--- src/rtl/instr_fetch_unit_pkg.sv ---
// Shared types and field positions for the fetch stage and its next-PC helper.
// The opcode field bounds are used by the fetch unit to drive the control unit.
package instr_fetch_unit_pkg;

  typedef enum logic [1:0] {
    S_REQ  = 2'd0,
    S_WAIT = 2'd1,
    S_HOLD = 2'd2
  } fetch_state_t;

  localparam int OPC_MSB = 31;
  localparam int OPC_LSB = 26;

  // Word-aligned, sign-extended branch displacement taken from the low halfword.
  function automatic logic [31:0] branch_disp(input logic [15:0] imm);
    return {{14{imm[15]}}, imm, 2'b00};
  endfunction

endpackage

--- src/rtl/instr_fetch_unit_npc_calc.sv ---
// Purely combinational next-PC selection: sequential, conditional branch or jump.
// A jump overrides a taken branch when the control unit asserts both.
module npc_calc
  import instr_fetch_unit_pkg::*;
(
  input  logic [31:0] pc_i,
  input  logic [31:0] instr_i,
  input  logic        is_beq_i,
  input  logic        jmp_i,
  input  logic        alu_zero_i,
  output logic [31:0] npc_o,
  output logic [31:0] pc_plus4_o,
  output logic        br_taken_o
);

  logic [31:0] seq_pc;
  logic [31:0] br_pc;
  logic [31:0] jt_pc;
  logic        beq_taken;

  // All adds are 32-bit and wrap modulo 2^32, including negative displacements.
  assign seq_pc     = pc_i + 32'd4;
  assign br_pc      = seq_pc + branch_disp(instr_i[15:0]);
  assign jt_pc      = {seq_pc[31:28], instr_i[25:0], 2'b00};
  assign beq_taken  = is_beq_i & alu_zero_i;

  always_comb begin
    npc_o = seq_pc;
    if (jmp_i) begin
      npc_o = jt_pc;
    end else if (beq_taken) begin
      npc_o = br_pc;
    end
  end

  assign pc_plus4_o = seq_pc;
  assign br_taken_o = jmp_i | beq_taken;

endmodule

--- src/rtl/instr_fetch_unit.sv ---
// Fetch stage: owns the PC, issues one instruction-memory request at a time and
// holds the returned word for decode until execute retires it.
//
// Handshake: a request transfers on a cycle where imem_req_valid && imem_req_ready;
// once raised, imem_req_valid and imem_addr stay put until that transfer. The
// response is valid-only: exactly one imem_resp_valid pulse per accepted request,
// never in the acceptance cycle, and only honoured while waiting in S_WAIT.
module instr_fetch_unit
  import instr_fetch_unit_pkg::*;
#(
  parameter logic [31:0] RESET_PC = 32'h0000_0000
) (
  input  logic        clk,
  input  logic        rst_n,
  output logic        imem_req_valid,
  input  logic        imem_req_ready,
  output logic [31:0] imem_addr,
  input  logic        imem_resp_valid,
  input  logic [31:0] imem_resp_data,
  output logic [31:0] instr,
  output logic [5:0]  opcode,
  output logic        instr_valid,
  output logic [31:0] pc,
  output logic [31:0] pc_plus4,
  input  logic        retire,
  input  logic        is_beq,
  input  logic        jmp,
  input  logic        alu_zero,
  output logic        br_taken,
  output logic [1:0]  fsm_state
);

  fetch_state_t state_q, state_d;
  logic [31:0]  pc_q, pc_d;
  logic [31:0]  instr_q, instr_d;
  logic         instr_valid_q, instr_valid_d;
  logic [31:0]  npc;
  logic         npc_redirect;

  npc_calc u_npc (
    .pc_i       (pc_q),
    .instr_i    (instr_q),
    .is_beq_i   (is_beq),
    .jmp_i      (jmp),
    .alu_zero_i (alu_zero),
    .npc_o      (npc),
    .pc_plus4_o (pc_plus4),
    .br_taken_o (npc_redirect)
  );

  always_ff @(posedge clk) begin
    if (!rst_n) begin
      state_q       <= S_REQ;
      pc_q          <= RESET_PC;
      instr_q       <= 32'h0;
      instr_valid_q <= 1'b0;
    end else begin
      state_q       <= state_d;
      pc_q          <= pc_d;
      instr_q       <= instr_d;
      instr_valid_q <= instr_valid_d;
    end
  end

  always_comb begin
    state_d        = state_q;
    pc_d           = pc_q;
    instr_d        = instr_q;
    instr_valid_d  = instr_valid_q;
    imem_req_valid = 1'b0;
    unique case (state_q)
      S_REQ: begin
        imem_req_valid = 1'b1;
        if (imem_req_ready) begin
          state_d = S_WAIT;
        end
      end
      S_WAIT: begin
        if (imem_resp_valid) begin
          instr_d       = imem_resp_data;
          instr_valid_d = 1'b1;
          state_d       = S_HOLD;
        end
      end
      S_HOLD: begin
        // A retire without a held instruction is meaningless and dropped.
        if (retire && instr_valid_q) begin
          pc_d          = npc;
          instr_valid_d = 1'b0;
          state_d       = S_REQ;
        end
      end
      default: begin
        state_d = S_REQ;
      end
    endcase
  end

  assign imem_addr   = pc_q;
  assign pc          = pc_q;
  assign instr       = instr_q;
  assign opcode      = instr_q[OPC_MSB:OPC_LSB];
  assign instr_valid = instr_valid_q;
  assign br_taken    = retire & instr_valid_q & npc_redirect;
  assign fsm_state   = state_q;

  // The PC must stay word aligned from reset onward.
  a_reset_pc_aligned : assert property (@(posedge clk) RESET_PC[1:0] == 2'b00);

  // A response is only meaningful while a request is outstanding.
  a_resp_only_in_wait : assert property (@(posedge clk) disable iff (!rst_n)
    imem_resp_valid |-> (state_q == S_WAIT));

endmodule

--- config.mk ---
export PLATFORM = ihp-sg13g2
export DESIGN_NAME = instr_fetch_unit
export DESIGN_NICKNAME = d
export VERILOG_FILES = /design/src/rtl/instr_fetch_unit_pkg.sv /design/src/rtl/instr_fetch_unit_npc_calc.sv /design/src/rtl/instr_fetch_unit.sv
export SDC_FILE = /design/constraint.sdc
export NUM_CORES = 1
export LEC_CHECK = 0
export ABC_AREA = 1
export ABC_CLOCK_PERIOD_IN_PS = 5100
export BUFFER_PORTS_ARGS = -buffer_cell sg13g2_buf_1
export CAP_MARGIN = 10
export CORE_ASPECT_RATIO = 1.25
export CORE_MARGIN = 17
export CORE_UTILIZATION = 32
export CTS_CLUSTER_DIAMETER = 50
export DETAILED_ROUTE_END_ITERATION = 10
export PLACE_DENSITY = 0.57
export SLEW_MARGIN = 30
export SYNTH_ARGS = -nofsm -noshare
export SYNTH_HDL_FRONTEND = slang
export SYNTH_SLANG_ARGS = --single-unit
--- constraint.sdc ---
create_clock -name clk -period 5.1 [get_ports clk]
set_input_delay 1.02 -clock clk [delete_from_list [all_inputs] [get_ports clk]]
set_output_delay 1.02 -clock clk [all_outputs]
set_load 0.1 [all_outputs]
# Word-level counts from Yosys, hierarchy flattened
# Cells that the tools add are included.
# word_totals
register_bits,67
in_bits,40
elab_cells,32
# classes
addsub,2
eq_ne,5
muxes,10
n_bitwise,4
n_reduce_logical,7
# op_table
operator,count
$mux W32,2
$add A32 B3 Y32 const B,1
$add A32 B32 Y32,1
$mux W2,3
$ne A2 B2 Y1 const B,3
$pmux W2 S3,1
$reduce_and A3 Y1,2
$reduce_and A2 Y1,2
$and A1 B1 Y1,3
$mux W1,3
$eq A2 B1 Y1 const B,1
$eq A2 B2 Y1 const B,1
$logic_not A2 Y1,1
$pmux W1 S2,1
$reduce_bool A2 Y1,1
$logic_and A1 B1 Y1,1
$or A1 B1 Y1,1

# Longest topological paths before layout
# Gate-level depths: netlist (run 1).
# logic_depth
word_depth,4
mapped_depth,37

# Hierarchy
# Synthesis (run 1) repeated with hierarchy kept, for this count alone.
# unflattened
cells_unflattened,869
hier_area_um2,10323.3
# modules_own_cells
mod,n_inst,cells_each,area_each_um2
instr_fetch_unit,1,436,6537.3
npc_calc,1,433,3786.0

# Worst setup path after synthesis (run 1)
# No wires, ideal clock.
# synth_timing
path_kind,flip-flop to output port
start,"register pc_q[2], in the netlist imem_addr[2]"
end,output pc_plus4[30]
arrival_ns,3.492
required_ns,4.080
setup_slack_ns,0.588
stages_incl_launch_ff,27
path_buffers,1
path_cell_list,dfrbpq_1 -> buf_8 -> nand3_1 -> nor2_2 -> nand4_1 -> nor2_2 -> nand2_2 -> nor2b_2 -> nand2_2 -> nor2_2 -> nand2_2 -> nor2b_2 -> nand2_2 -> nor2b_2 -> nand2_2 -> nor2b_2 -> nand2_2 -> nor2_2 -> nand3_1 -> nor2_2 -> inv_2 -> nor2_2 -> nand2_2 -> inv_2 -> nand2_1 -> nor3_1 -> xnor2_1
# synth_via
elab_chain_len,1
# synth_rtl
element,line,text
"start, declared",instr_fetch_unit.sv:34,"logic [31:0] pc_q, pc_d;"
"start signal, assigned",instr_fetch_unit.sv:59,pc_q <= pc_d;
$add A32 B3 Y32,instr_fetch_unit_npc_calc.sv:22,assign seq_pc = pc_i + 32'd4;
"end, declared",instr_fetch_unit.sv:24,"output logic [31:0] pc_plus4,"
# No other way between the ends.

# Final worst setup path (run 1)
# layout_timing
start,"register pc_q[2], in the netlist imem_addr[2]"
end,output pc_plus4[31]
# The elaborated chain is that of the path after synthesis.

==> impl_metrics.py, run 1 <==
metrics = {
    "outcome": {
        "status": "finished with violations",
        "violations": "fanout limit",
    },
    "timing": {
        "hold_violations": 0,
        "fin_crit_ns": 4.62,
        "drv_slew": 0,
        "worstMarginPinSlew_ns": 0.470,
        "drv_fanout": 1,
        "slew_headroom_pct": 81.3,
        "post-route-period-util_pct": 90.5,
        "fmax_ghz": 0.217,
        "finalSetupViolations": 0,
        "finalClockSkew_ns": 0.00253,
        "setup_tns_ns": 0,
        "grt_setup_unrepaired": "false",
    },
    "logic_synthesis": {
        "ys_top_cells_by_area": "dfrbpq_1 (36%), a21oi_1 (9.1%), nand2_1 (8.2%), o21ai_1 (7.2%), inv_1 (6.4%)",
        "synth_top_cell_by_area": "dfrbpq_1",
        "synthDistinctLibCells": 28,
        "syn_inst": 724,
        "synth.most_common_cell": "inv_1",
        "avgSynthCellArea_um2": 12.1,
        "yosysTopAreaCellShare_pct": 36.3,
        "ys_warn_count": 1,
        "synth_common_cells": "inv_1 (103), nand2_1 (99), a21oi_1 (88), buf_1 (74), o21ai_1 (70)",
        "synth-seq-cells": 65,
        "seq_area_frac_synth_pct": 36.3,
        "syn_area_um2": 8780,
        "synth_flop_cell": "dfrbpq_1",
    },
    "clock_network": {
        "cts_buffers": 17,
        "htreeDepth": 4,
        "clk_pin_slew_ns": 0.03,
        "post-cts-setup-buffers": 0,
        "hold_buffers": 0,
        "numClockSinks": 65,
        "cts_tree": "built",
        "root_buffer": "buf_8",
        "insertion_delay_ns": 0.30,
        "cts.repair.resized": 0,
        "clk_path_buf_depth": 2,
    },
    "worst_setup_path": {
        "critical_path_required_ns": 4.08,
        "cpMostUsedCell": "nand2_2",
        "setup.worst_path.start": "imem_addr[2]",
        "cpPeakStageDelay_ns": 0.34,
        "start_kind": "flip-flop",
        "crit_type": "reg -> out",
        "ff2ff_setup_slack_ns": 1.51,
        "cp_max_fo": 8,
        "reg2reg_to": "imem_addr[30]",
        "crit_arrival_ns": 3.60,
        "crit_end": "pc_plus4[31]",
        "critPathSlowestCell": "buf_1",
        "worst_setup_path_end_kind": "output port",
        "r2r_start": "imem_addr[2]",
        "r2r_cells": 30,
    },
    "drt": {
        "post_drt_wl_per_cell_um": 24.2,
        "wl_metal4_um": 524,
        "vias": 5109,
        "routed_wl_mm": 23.3,
        "routed_via_density": 5.31,
        "metal2_length_mm": 12.5,
        "antenna_left": 0,
        "dr.pass1.iters": 4,
        "drt_drc_violations_left": 0,
        "drt-initial-drc-count": 175,
        "wl_metal3_mm": 10.3,
    },
    "grt": {
        "antenna_found_initial": 0,
        "grt_pass1_wl_mm": 35.8,
        "grt_max_degree": 17,
        "grt_usage_pct": 7.94,
        "grt_pass1_vias": 5276,
        "overflow": 0,
    },
    "floorplan": {
        "die_w_um": 182,
        "dieArea_um2": 39900,
        "coreArea_um2": 26800,
        "row_count": 48,
        "die_h_um": 219,
        "tap_cells": 0,
        "initial_core_util_pct": 32.7,
        "boundaryPins": 179,
    },
    "cells_and_area": {
        "synthToLayoutAreaGrowth_pct": 26.4,
        "postLayoutCellArea_um2": 11100,
        "diodes": 0,
        "drive_gt1_share_pct": 4.67,
        "fillers": 1783,
        "fin_nets": 990,
    },
    "power_and_ir_drop": {
        "p_leak_nw": 1020,
        "peakVddDrop_mv": 11.4,
        "power_density_nw_per_um2": 144,
    },
    "hold_path": {
        "hold_class": "reg -> reg",
    },
    "placed_design": {
        "portBuffers": 172,
        "hpwl_mm": 19.1,
        "placed_area_um2": 10300,
        "gp_congestion": 0.548,
    },
    "run": {
        "maxCapViolCount": 0,
    },
}
flip-flops by register name, indices dropped and copies added, names as in the netlist:
register and flops:
fsm_state 2, instr_valid 1, imem_addr 30, instr 32
how the worst min path moves through the flow:
stage	endpoint	slack, ns	from	depth (start not counted)
4_1_cts	instr[28]	0.30	instr[28]	2
5_1_grt	instr[26]	0.32	instr[26]	2
3_5_place_dp	instr[28]	0.29	instr[28]	2
2_1_floorplan	instr[26]	0.55	instr[26]	2
3_3_place_gp	instr[28]	0.28	instr[28]	2
6_report	instr[27]	0.30	instr[27]	2
through the flow:
step | utilization [%] | power (W) | worst slack, ns | instances | hold WS [ns]
finish | 41.4 | 0.00160 | 0.484 | 963 | 0.295
global route | 41.4 | 0.00165 | 0.0972 | 963 | 0.320
detailed placement | 38.3 | 0.000915 | 0.791 | 931 | 0.288
CTS | 41.4 | 0.00161 | 0.464 | 963 | 0.297
global placement | 38.3 | 0.000915 | 0.883 | 931 | 0.281
floorplan | - | 0.000875 | 0.588 | 793 | 0.552
routing by layer:
layer   vias to the layer above  GRT usage, %  share of wire (%)
Metal5                        -             0              0.026
Metal1                     2747             -                  -
Metal4                        2             0                2.2
Metal2                     2281          20.0                 54
Metal3                       79          12.6                 44
layout by cell type (no fill, tap or decap), types with 4 or more instances in the layout:
cell	count
a21oi_1	88
nand2_2	12
nor2b_2	4
nand2_1	99
tielo	6
xor2_1	9
and2_1	7
a221oi_1	14
nand4_1	6
tiehi	65
nor2_1	53
nor3_1	6
nor2_2	7
nand2b_1	12
buf_1	213
nand3_1	32
buf_16	16
a22oi_1	13
dfrbpq_1	65
xnor2_1	30
o21ai_1	70
nor2b_1	7
inv_1	118
final cells by class:
| cell class | count | area, um2 | share of cell area [%] |
|---|---|---|---|
| Inverter | 106 | 582 | 5.25 |
| Sequential cell | 65 | 3180 | 28.7 |
| Tie cell | 71 | 515 | 4.64 |
| Clock inverter | 15 | 81.6 | 0.736 |
| Clock buffer | 17 | 749 | 6.75 |
| Timing Repair Buffer | 213 | 1550 | 13.9 |
| Multi-Input combinational cell | 476 | 4440 | 40.0 |
report_power, final:
group          internal, W  switching [W]  total (W)
Clock             0.000478       0.000210   0.000689
Sequential        0.000713     0.00000787   0.000721
Combinational    0.0000347       0.000153   0.000187
worst max-delay path: cells and delay by family, from the launching register on:
| kind | cells | cell delay, ns |
|---|---|---|
| xor+xnor | 1 | 0.09 |
| buf+inv | 5 | 0.53 |
| flops | 1 | 0.26 |
| simple gates | 23 | 2.42 |
logic make-up after synthesis:
kind of cell           Yosys count  share of synthesized area [%]
AO/OA/AOI/OAI                  189                           20.9
XOR/XNOR                        39                           6.45
buffers and inverters          181                           13.0
flip-flops                      65                           36.3
other                            2                          0.165
AND/OR/NAND/NOR                248                           23.2
(Power assumes the default switching activity.)
==> run 2, diff against run 1 <==
- ABC_CLOCK_PERIOD_IN_PS: 5100 -> 4600
- clock period: 5.1 -> 4.6 ns (I/O delays scaled with it)
==> run 2 against run 1 <==
Net effect:
- the run still ends with fanout limit unresolved
- register-to-register slack got worse by 0.41 ns
- clock power rose by 10%
- clock skew rose by 0.0020 ns
- sequential cell count did not move
- wire length rose by 0.69%
- count of clock-buffer cells in the layout did not move
- combinational power rose by 11%
- critical path depth fell by 3
- die area did not move
- core utilization rose by 0.095 points
- worst hold slack got worse by 0.0026 ns
- critical path type unchanged
- largest power group unchanged
==> impl_metrics.py, run 2 (synthesized netlist as in run 1, its figures left out) <==
metrics = {
    "outcome": {
        "status": "finished with violations",
        "violations": "fanout limit",
    },
    "worst_setup_path": {
        "crit_type": "reg -> out",
        "crit_buf_inv": 4,
        "crit_arrival_ns": 3.33,
        "ff2ff_setup_slack_ns": 1.10,
        "cpMostUsedCell": "nand2_2",
        "cp_max_fo": 8,
        "critPathSlowestCell": "buf_1",
        "critical_path_required_ns": 3.68,
        "path_delay_family": "simple AND/OR/NAND/NOR gates",
        "worst_setup_path_end_kind": "output port",
        "start_kind": "flip-flop",
        "cpPeakStageDelay_ns": 0.39,
    },
    "placed_design": {
        "gp_congestion": 0.555,
        "hpwl_mm": 19.2,
        "portBuffers": 172,
    },
    "floorplan": {
        "initial_core_util_pct": 32.7,
        "row_count": 48,
        "boundaryPins": 179,
        "dieArea_um2": 39900,
        "die_w_um": 182,
        "die_h_um": 219,
        "coreArea_um2": 26800,
        "tap_cells": 0,
    },
    "timing": {
        "post-route-period-util_pct": 92.4,
        "hold_violations": 0,
        "fin_crit_ns": 4.25,
        "worstMarginPinSlew_ns": 0.466,
        "fmax_ghz": 0.235,
        "drv_fanout": 1,
        "hold-worst-slack_ns": 0.292,
        "setup_tns_ns": 0,
        "finalClockSkew_ns": 0.00449,
        "slew_headroom_pct": 81.4,
        "drv_slew": 0,
        "grt_setup_unrepaired": "false",
        "finalSetupViolations": 0,
    },
    "drt": {
        "routed_via_density": 5.31,
        "vias": 5119,
        "drt_drc_violations_left": 0,
        "routed_wl_mm": 23.5,
        "post_drt_wl_per_cell_um": 24.3,
        "drt-initial-drc-count": 235,
        "antenna_left": 0,
        "dr.pass1.iters": 4,
    },
    "cells_and_area": {
        "synthToLayoutAreaGrowth_pct": 26.7,
        "fin_nets": 991,
        "final_common_cell": "buf_1",
        "diodes": 0,
        "final_cell_mix": "buf_1 (211), inv_1 (118), nand2_1 (99)",
        "drive_gt1_share_pct": 5.08,
        "largest_reg_flops": 32,
    },
    "power_and_ir_drop": {
        "clkPwrFrac_pct": 43.0,
        "peakVddDrop_mv": 2.46,
        "power_density_nw_per_um2": 159,
        "switching_share_pct": 23.0,
        "p_seq_share_pct": 45.3,
        "combPwrFrac_pct": 11.8,
        "p_switching_w": 0.000407,
        "p_leak_nw": 1010,
        "p_int_w": 0.00136,
    },
    "clock_network": {
        "cts_tree": "built",
        "root_buffer": "buf_8",
        "cts_buffers": 17,
        "htreeDepth": 4,
        "numClockSinks": 65,
        "insertion_delay_ns": 0.30,
        "clk_pin_slew_ns": 0.03,
        "clk_path_buf_depth": 2,
        "hold_buffers": 0,
    },
    "grt": {
        "grt_pass1_vias": 5202,
        "antenna_found_initial": 0,
        "grt_usage_pct": 7.96,
        "grt_pass1_wl_mm": 35.8,
        "overflow": 0,
        "grt_max_degree": 17,
    },
    "hold_path": {
        "hold_class": "reg -> reg",
    },
    "run": {
        "maxCapViolCount": 0,
    },
}
==> run 2: changes by cell type in the layout (fill, tap and decap cells not counted) <==
cell / delta
buf_1: -2
buf_2: +2
buf_4: +1
nor3_1: -1
nor3_2: +1
==> run 2: cell type report <==
cell class | count | area, um2
tie cells | 71 | 515
repair buffers | 214 | 1560
fillers | 1814 | 15700
clock buffers | 17 | 749
clock inverters | 15 | 81.6
inverters | 106 | 582
multi-input cells | 476 | 4450
flip-flops and latches | 65 | 3180
==> run 2: worst register-to-register path, delay by kind of cell (launching register included) <==
family,cells,stage delay [ns]
simple gates,28,2.57
buf+inv,5,0.34
flops,1,0.26
compound gates,1,0.15
==> run 2: routing by layer <==
layer   GRT usage, %  wire (um)  part of all wire (%)
Metal5             0          1                0.0043
Metal4             0        268                   1.1
Metal3          12.7      10400                    44
Metal2          20.0      12800                    55
==> run 2: through the flow <==
step | util (%) | instances | power, W | instance area, um2 | setup WS (ns)
final | 41.5 | 964 | 0.00177 | 11100 | 0.349
after global placement | 38.2 | 929 | 0.00101 | 10300 | 0.617
after CTS | 41.3 | 961 | 0.00178 | 11100 | 0.159
after global routing | 41.5 | 964 | 0.00183 | 11100 | 0.0178
after floorplan | - | 793 | 0.000970 | 9280 | 0.188
after detailed placement | 38.2 | 929 | 0.00101 | 10300 | 0.500
==> run 2: timing repair <==
action,CTS,global route
gates resized for setup,0,2
setup endpoints to repair,0,4
hold endpoints to repair,0,0
setup buffers,0,3
==> run 2: path summary, 6_finish.rpt <==
check	start	to	depth (start not counted)
max	imem_addr[2]	pc_plus4[29]	26
min	instr[31]	instr[31]	2
max reg2reg	imem_addr[2]	imem_addr[30]	34
min reg2reg	instr[31]	instr[31]	2
==> run 2: power groups by stage <==
| stage | logic, W | registers [W] | clock network (W) |
|---|---|---|---|
| floorplan | 0.000101 | 0.000869 | 0 |
| global placement | 0.000208 | 0.000806 | 0 |
| detailed placement | 0.000208 | 0.000807 | 0 |
| CTS | 0.000209 | 0.000800 | 0.000775 |
| global route | 0.000224 | 0.000801 | 0.000802 |
| finish | 0.000208 | 0.000800 | 0.000759 |
==> run 3, diff against run 2 <==
- ABC_CLOCK_PERIOD_IN_PS: 4600 -> 5250
- clock period: 4.6 -> 5.25 ns (I/O delays scaled with it)
==> run 3 against run 2 <==
Net effect:
- the run still ends with fanout limit unresolved
- sequential share of layout area increased by 0.066 points
- setup slack improved by 0.28 ns
- wire length fell by 2.6%
- highest routed layer is now Metal4
==> impl_metrics.py, run 3 (synthesized netlist as in run 1, its figures left out) <==
metrics = {
    "outcome": {
        "status": "finished with violations",
        "violations": "fanout limit",
    },
    "clock_network": {
        "numClockSinks": 65,
        "htreeDepth": 4,
        "cts_tree": "built",
        "hold_buffers": 0,
        "clk_path_buf_depth": 2,
        "post-cts-setup-buffers": 0,
        "root_buffer": "buf_8",
        "cts.repair.resized": 0,
        "cts_buffers": 17,
        "clk_pin_slew_ns": 0.03,
        "insertion_delay_ns": 0.30,
    },
    "timing": {
        "fmax_ghz": 0.216,
        "grt_setup_unrepaired": "false",
        "drv_slew": 0,
        "hold_violations": 0,
        "drv_fanout": 1,
        "fin_crit_ns": 4.63,
        "finalSetupViolations": 0,
        "post-route-period-util_pct": 88.1,
        "worstMarginPinSlew_ns": 0.483,
        "finalClockSkew_ns": 0.0108,
        "setup_tns_ns": 0,
        "slew_headroom_pct": 80.7,
    },
    "placed_design": {
        "placed_area_um2": 10300,
        "dp_cells": 931,
        "hpwl_mm": 18.8,
        "portBuffers": 172,
        "gp_congestion": 0.552,
    },
    "floorplan": {
        "die_h_um": 219,
        "initial_core_util_pct": 32.7,
        "dieArea_um2": 39900,
        "tap_cells": 0,
        "row_count": 48,
        "boundaryPins": 179,
        "coreArea_um2": 26800,
        "die_w_um": 182,
    },
    "worst_setup_path": {
        "setup.worst_path.start": "imem_addr[2]",
        "crit_arrival_ns": 3.58,
        "cp_max_fo": 8,
        "cpPeakStageDelay_ns": 0.34,
        "critPathSlowestCell": "buf_1",
        "critical_path_required_ns": 4.20,
        "reg2reg_to": "imem_addr[31]",
        "start_kind": "flip-flop",
        "r2r_start": "imem_addr[2]",
        "crit_end": "pc_plus4[31]",
        "cpMostUsedCell": "nand2_2",
        "ff2ff_setup_slack_ns": 1.69,
        "worst_setup_path_end_kind": "output port",
        "r2r_cells": 32,
        "crit_type": "reg -> out",
    },
    "drt": {
        "drt_drc_violations_left": 0,
        "drt-initial-drc-count": 199,
        "dr.pass1.iters": 4,
        "vias": 5004,
        "routed_via_density": 5.20,
        "routed_wl_mm": 22.9,
        "post_drt_wl_per_cell_um": 23.7,
        "antenna_left": 0,
    },
    "cells_and_area": {
        "final_cell_mix": "buf_1 (213), inv_1 (118), nand2_1 (99)",
        "fin_nets": 990,
        "fin_util_pct": 41.4,
        "largest_reg_flops": 32,
        "synthToLayoutAreaGrowth_pct": 26.4,
        "final_common_cell": "buf_1",
        "drive_gt1_share_pct": 4.67,
        "finalNonFillerCells": 963,
        "postLayoutCellArea_um2": 11100,
        "diodes": 0,
    },
    "grt": {
        "grt_max_degree": 17,
        "grt_pass1_wl_mm": 34.5,
        "metal3_usage_pct": 12.3,
        "antenna_found_initial": 0,
        "grt_pass1_vias": 5072,
        "overflow": 0,
        "grt.busiest_layer": "Metal2",
        "grt_use_metal2_pct": 19.3,
        "grt_use_metal4_pct": 0,
        "grt_usage_pct": 7.69,
    },
    "power_and_ir_drop": {
        "peakVddDrop_mv": 2.05,
        "p_leak_nw": 1020,
        "power_density_nw_per_um2": 140,
    },
    "run": {
        "maxCapViolCount": 0,
    },
    "hold_path": {
        "hold_class": "reg -> reg",
    },
}
[run 3: cell types whose count changed in the layout (fill, tap and decap cells not counted), sizes merged]
| cell | previous run | this run |
|---|---|---|
| buf | 231 | 230 |
[run 3: final cells by class]
class | count | area [um2]
fill | 1789 | 15700
clock inverter | 15 | 81.6
inverter | 106 | 582
timing repair buffer | 213 | 1550
clock buffer | 17 | 749
tie | 71 | 515
sequential | 65 | 3180
multi-input combinational | 476 | 4440
[run 3: how the worst min path moves through the flow]
stage,depth (start not counted),start,to
2_1_floorplan,2,instr[26],instr[26]
3_3_place_gp,2,instr[27],instr[27]
3_5_place_dp,2,instr[28],instr[28]
4_1_cts,2,instr[28],instr[28]
5_1_grt,2,instr[30],instr[30]
6_report,2,instr[27],instr[27]
[run 3: where the power goes]
group	internal, W	switching, W
sequential	0.000692	0.00000761
clock	0.000464	0.000203
combinational	0.0000337	0.000148
total	0.00119	0.000359
[run 3: metrics by stage]
step           total power (W)  setup slack, ns  hold slack, ns
6_report               0.00155            0.624           0.291
3_3_place_gp          0.000888            0.970           0.282
3_5_place_dp          0.000889            0.921           0.286
4_1_cts                0.00157            0.583           0.294
2_1_floorplan         0.000850            0.708           0.552
5_1_grt                0.00161            0.222           0.314
[run 3: metal layers]
layer | part of all wire [%] | wire [um] | vias to the layer above
Metal1 | - | - | 2750
Metal4 | 1.0 | 233 | 0
Metal3 | 44 | 10100 | 44
Metal5 | 0 | 0 | -
Metal2 | 55 | 12500 | 2210
[run 3: worst max-delay path, delay by kind of cell, from the launching register on]
kind,cells,cell delay (ns)
AND/OR/NAND/NOR,23,2.38
XOR/XNOR,1,0.08
buffers and inverters,5,0.53
flip-flops,1,0.26
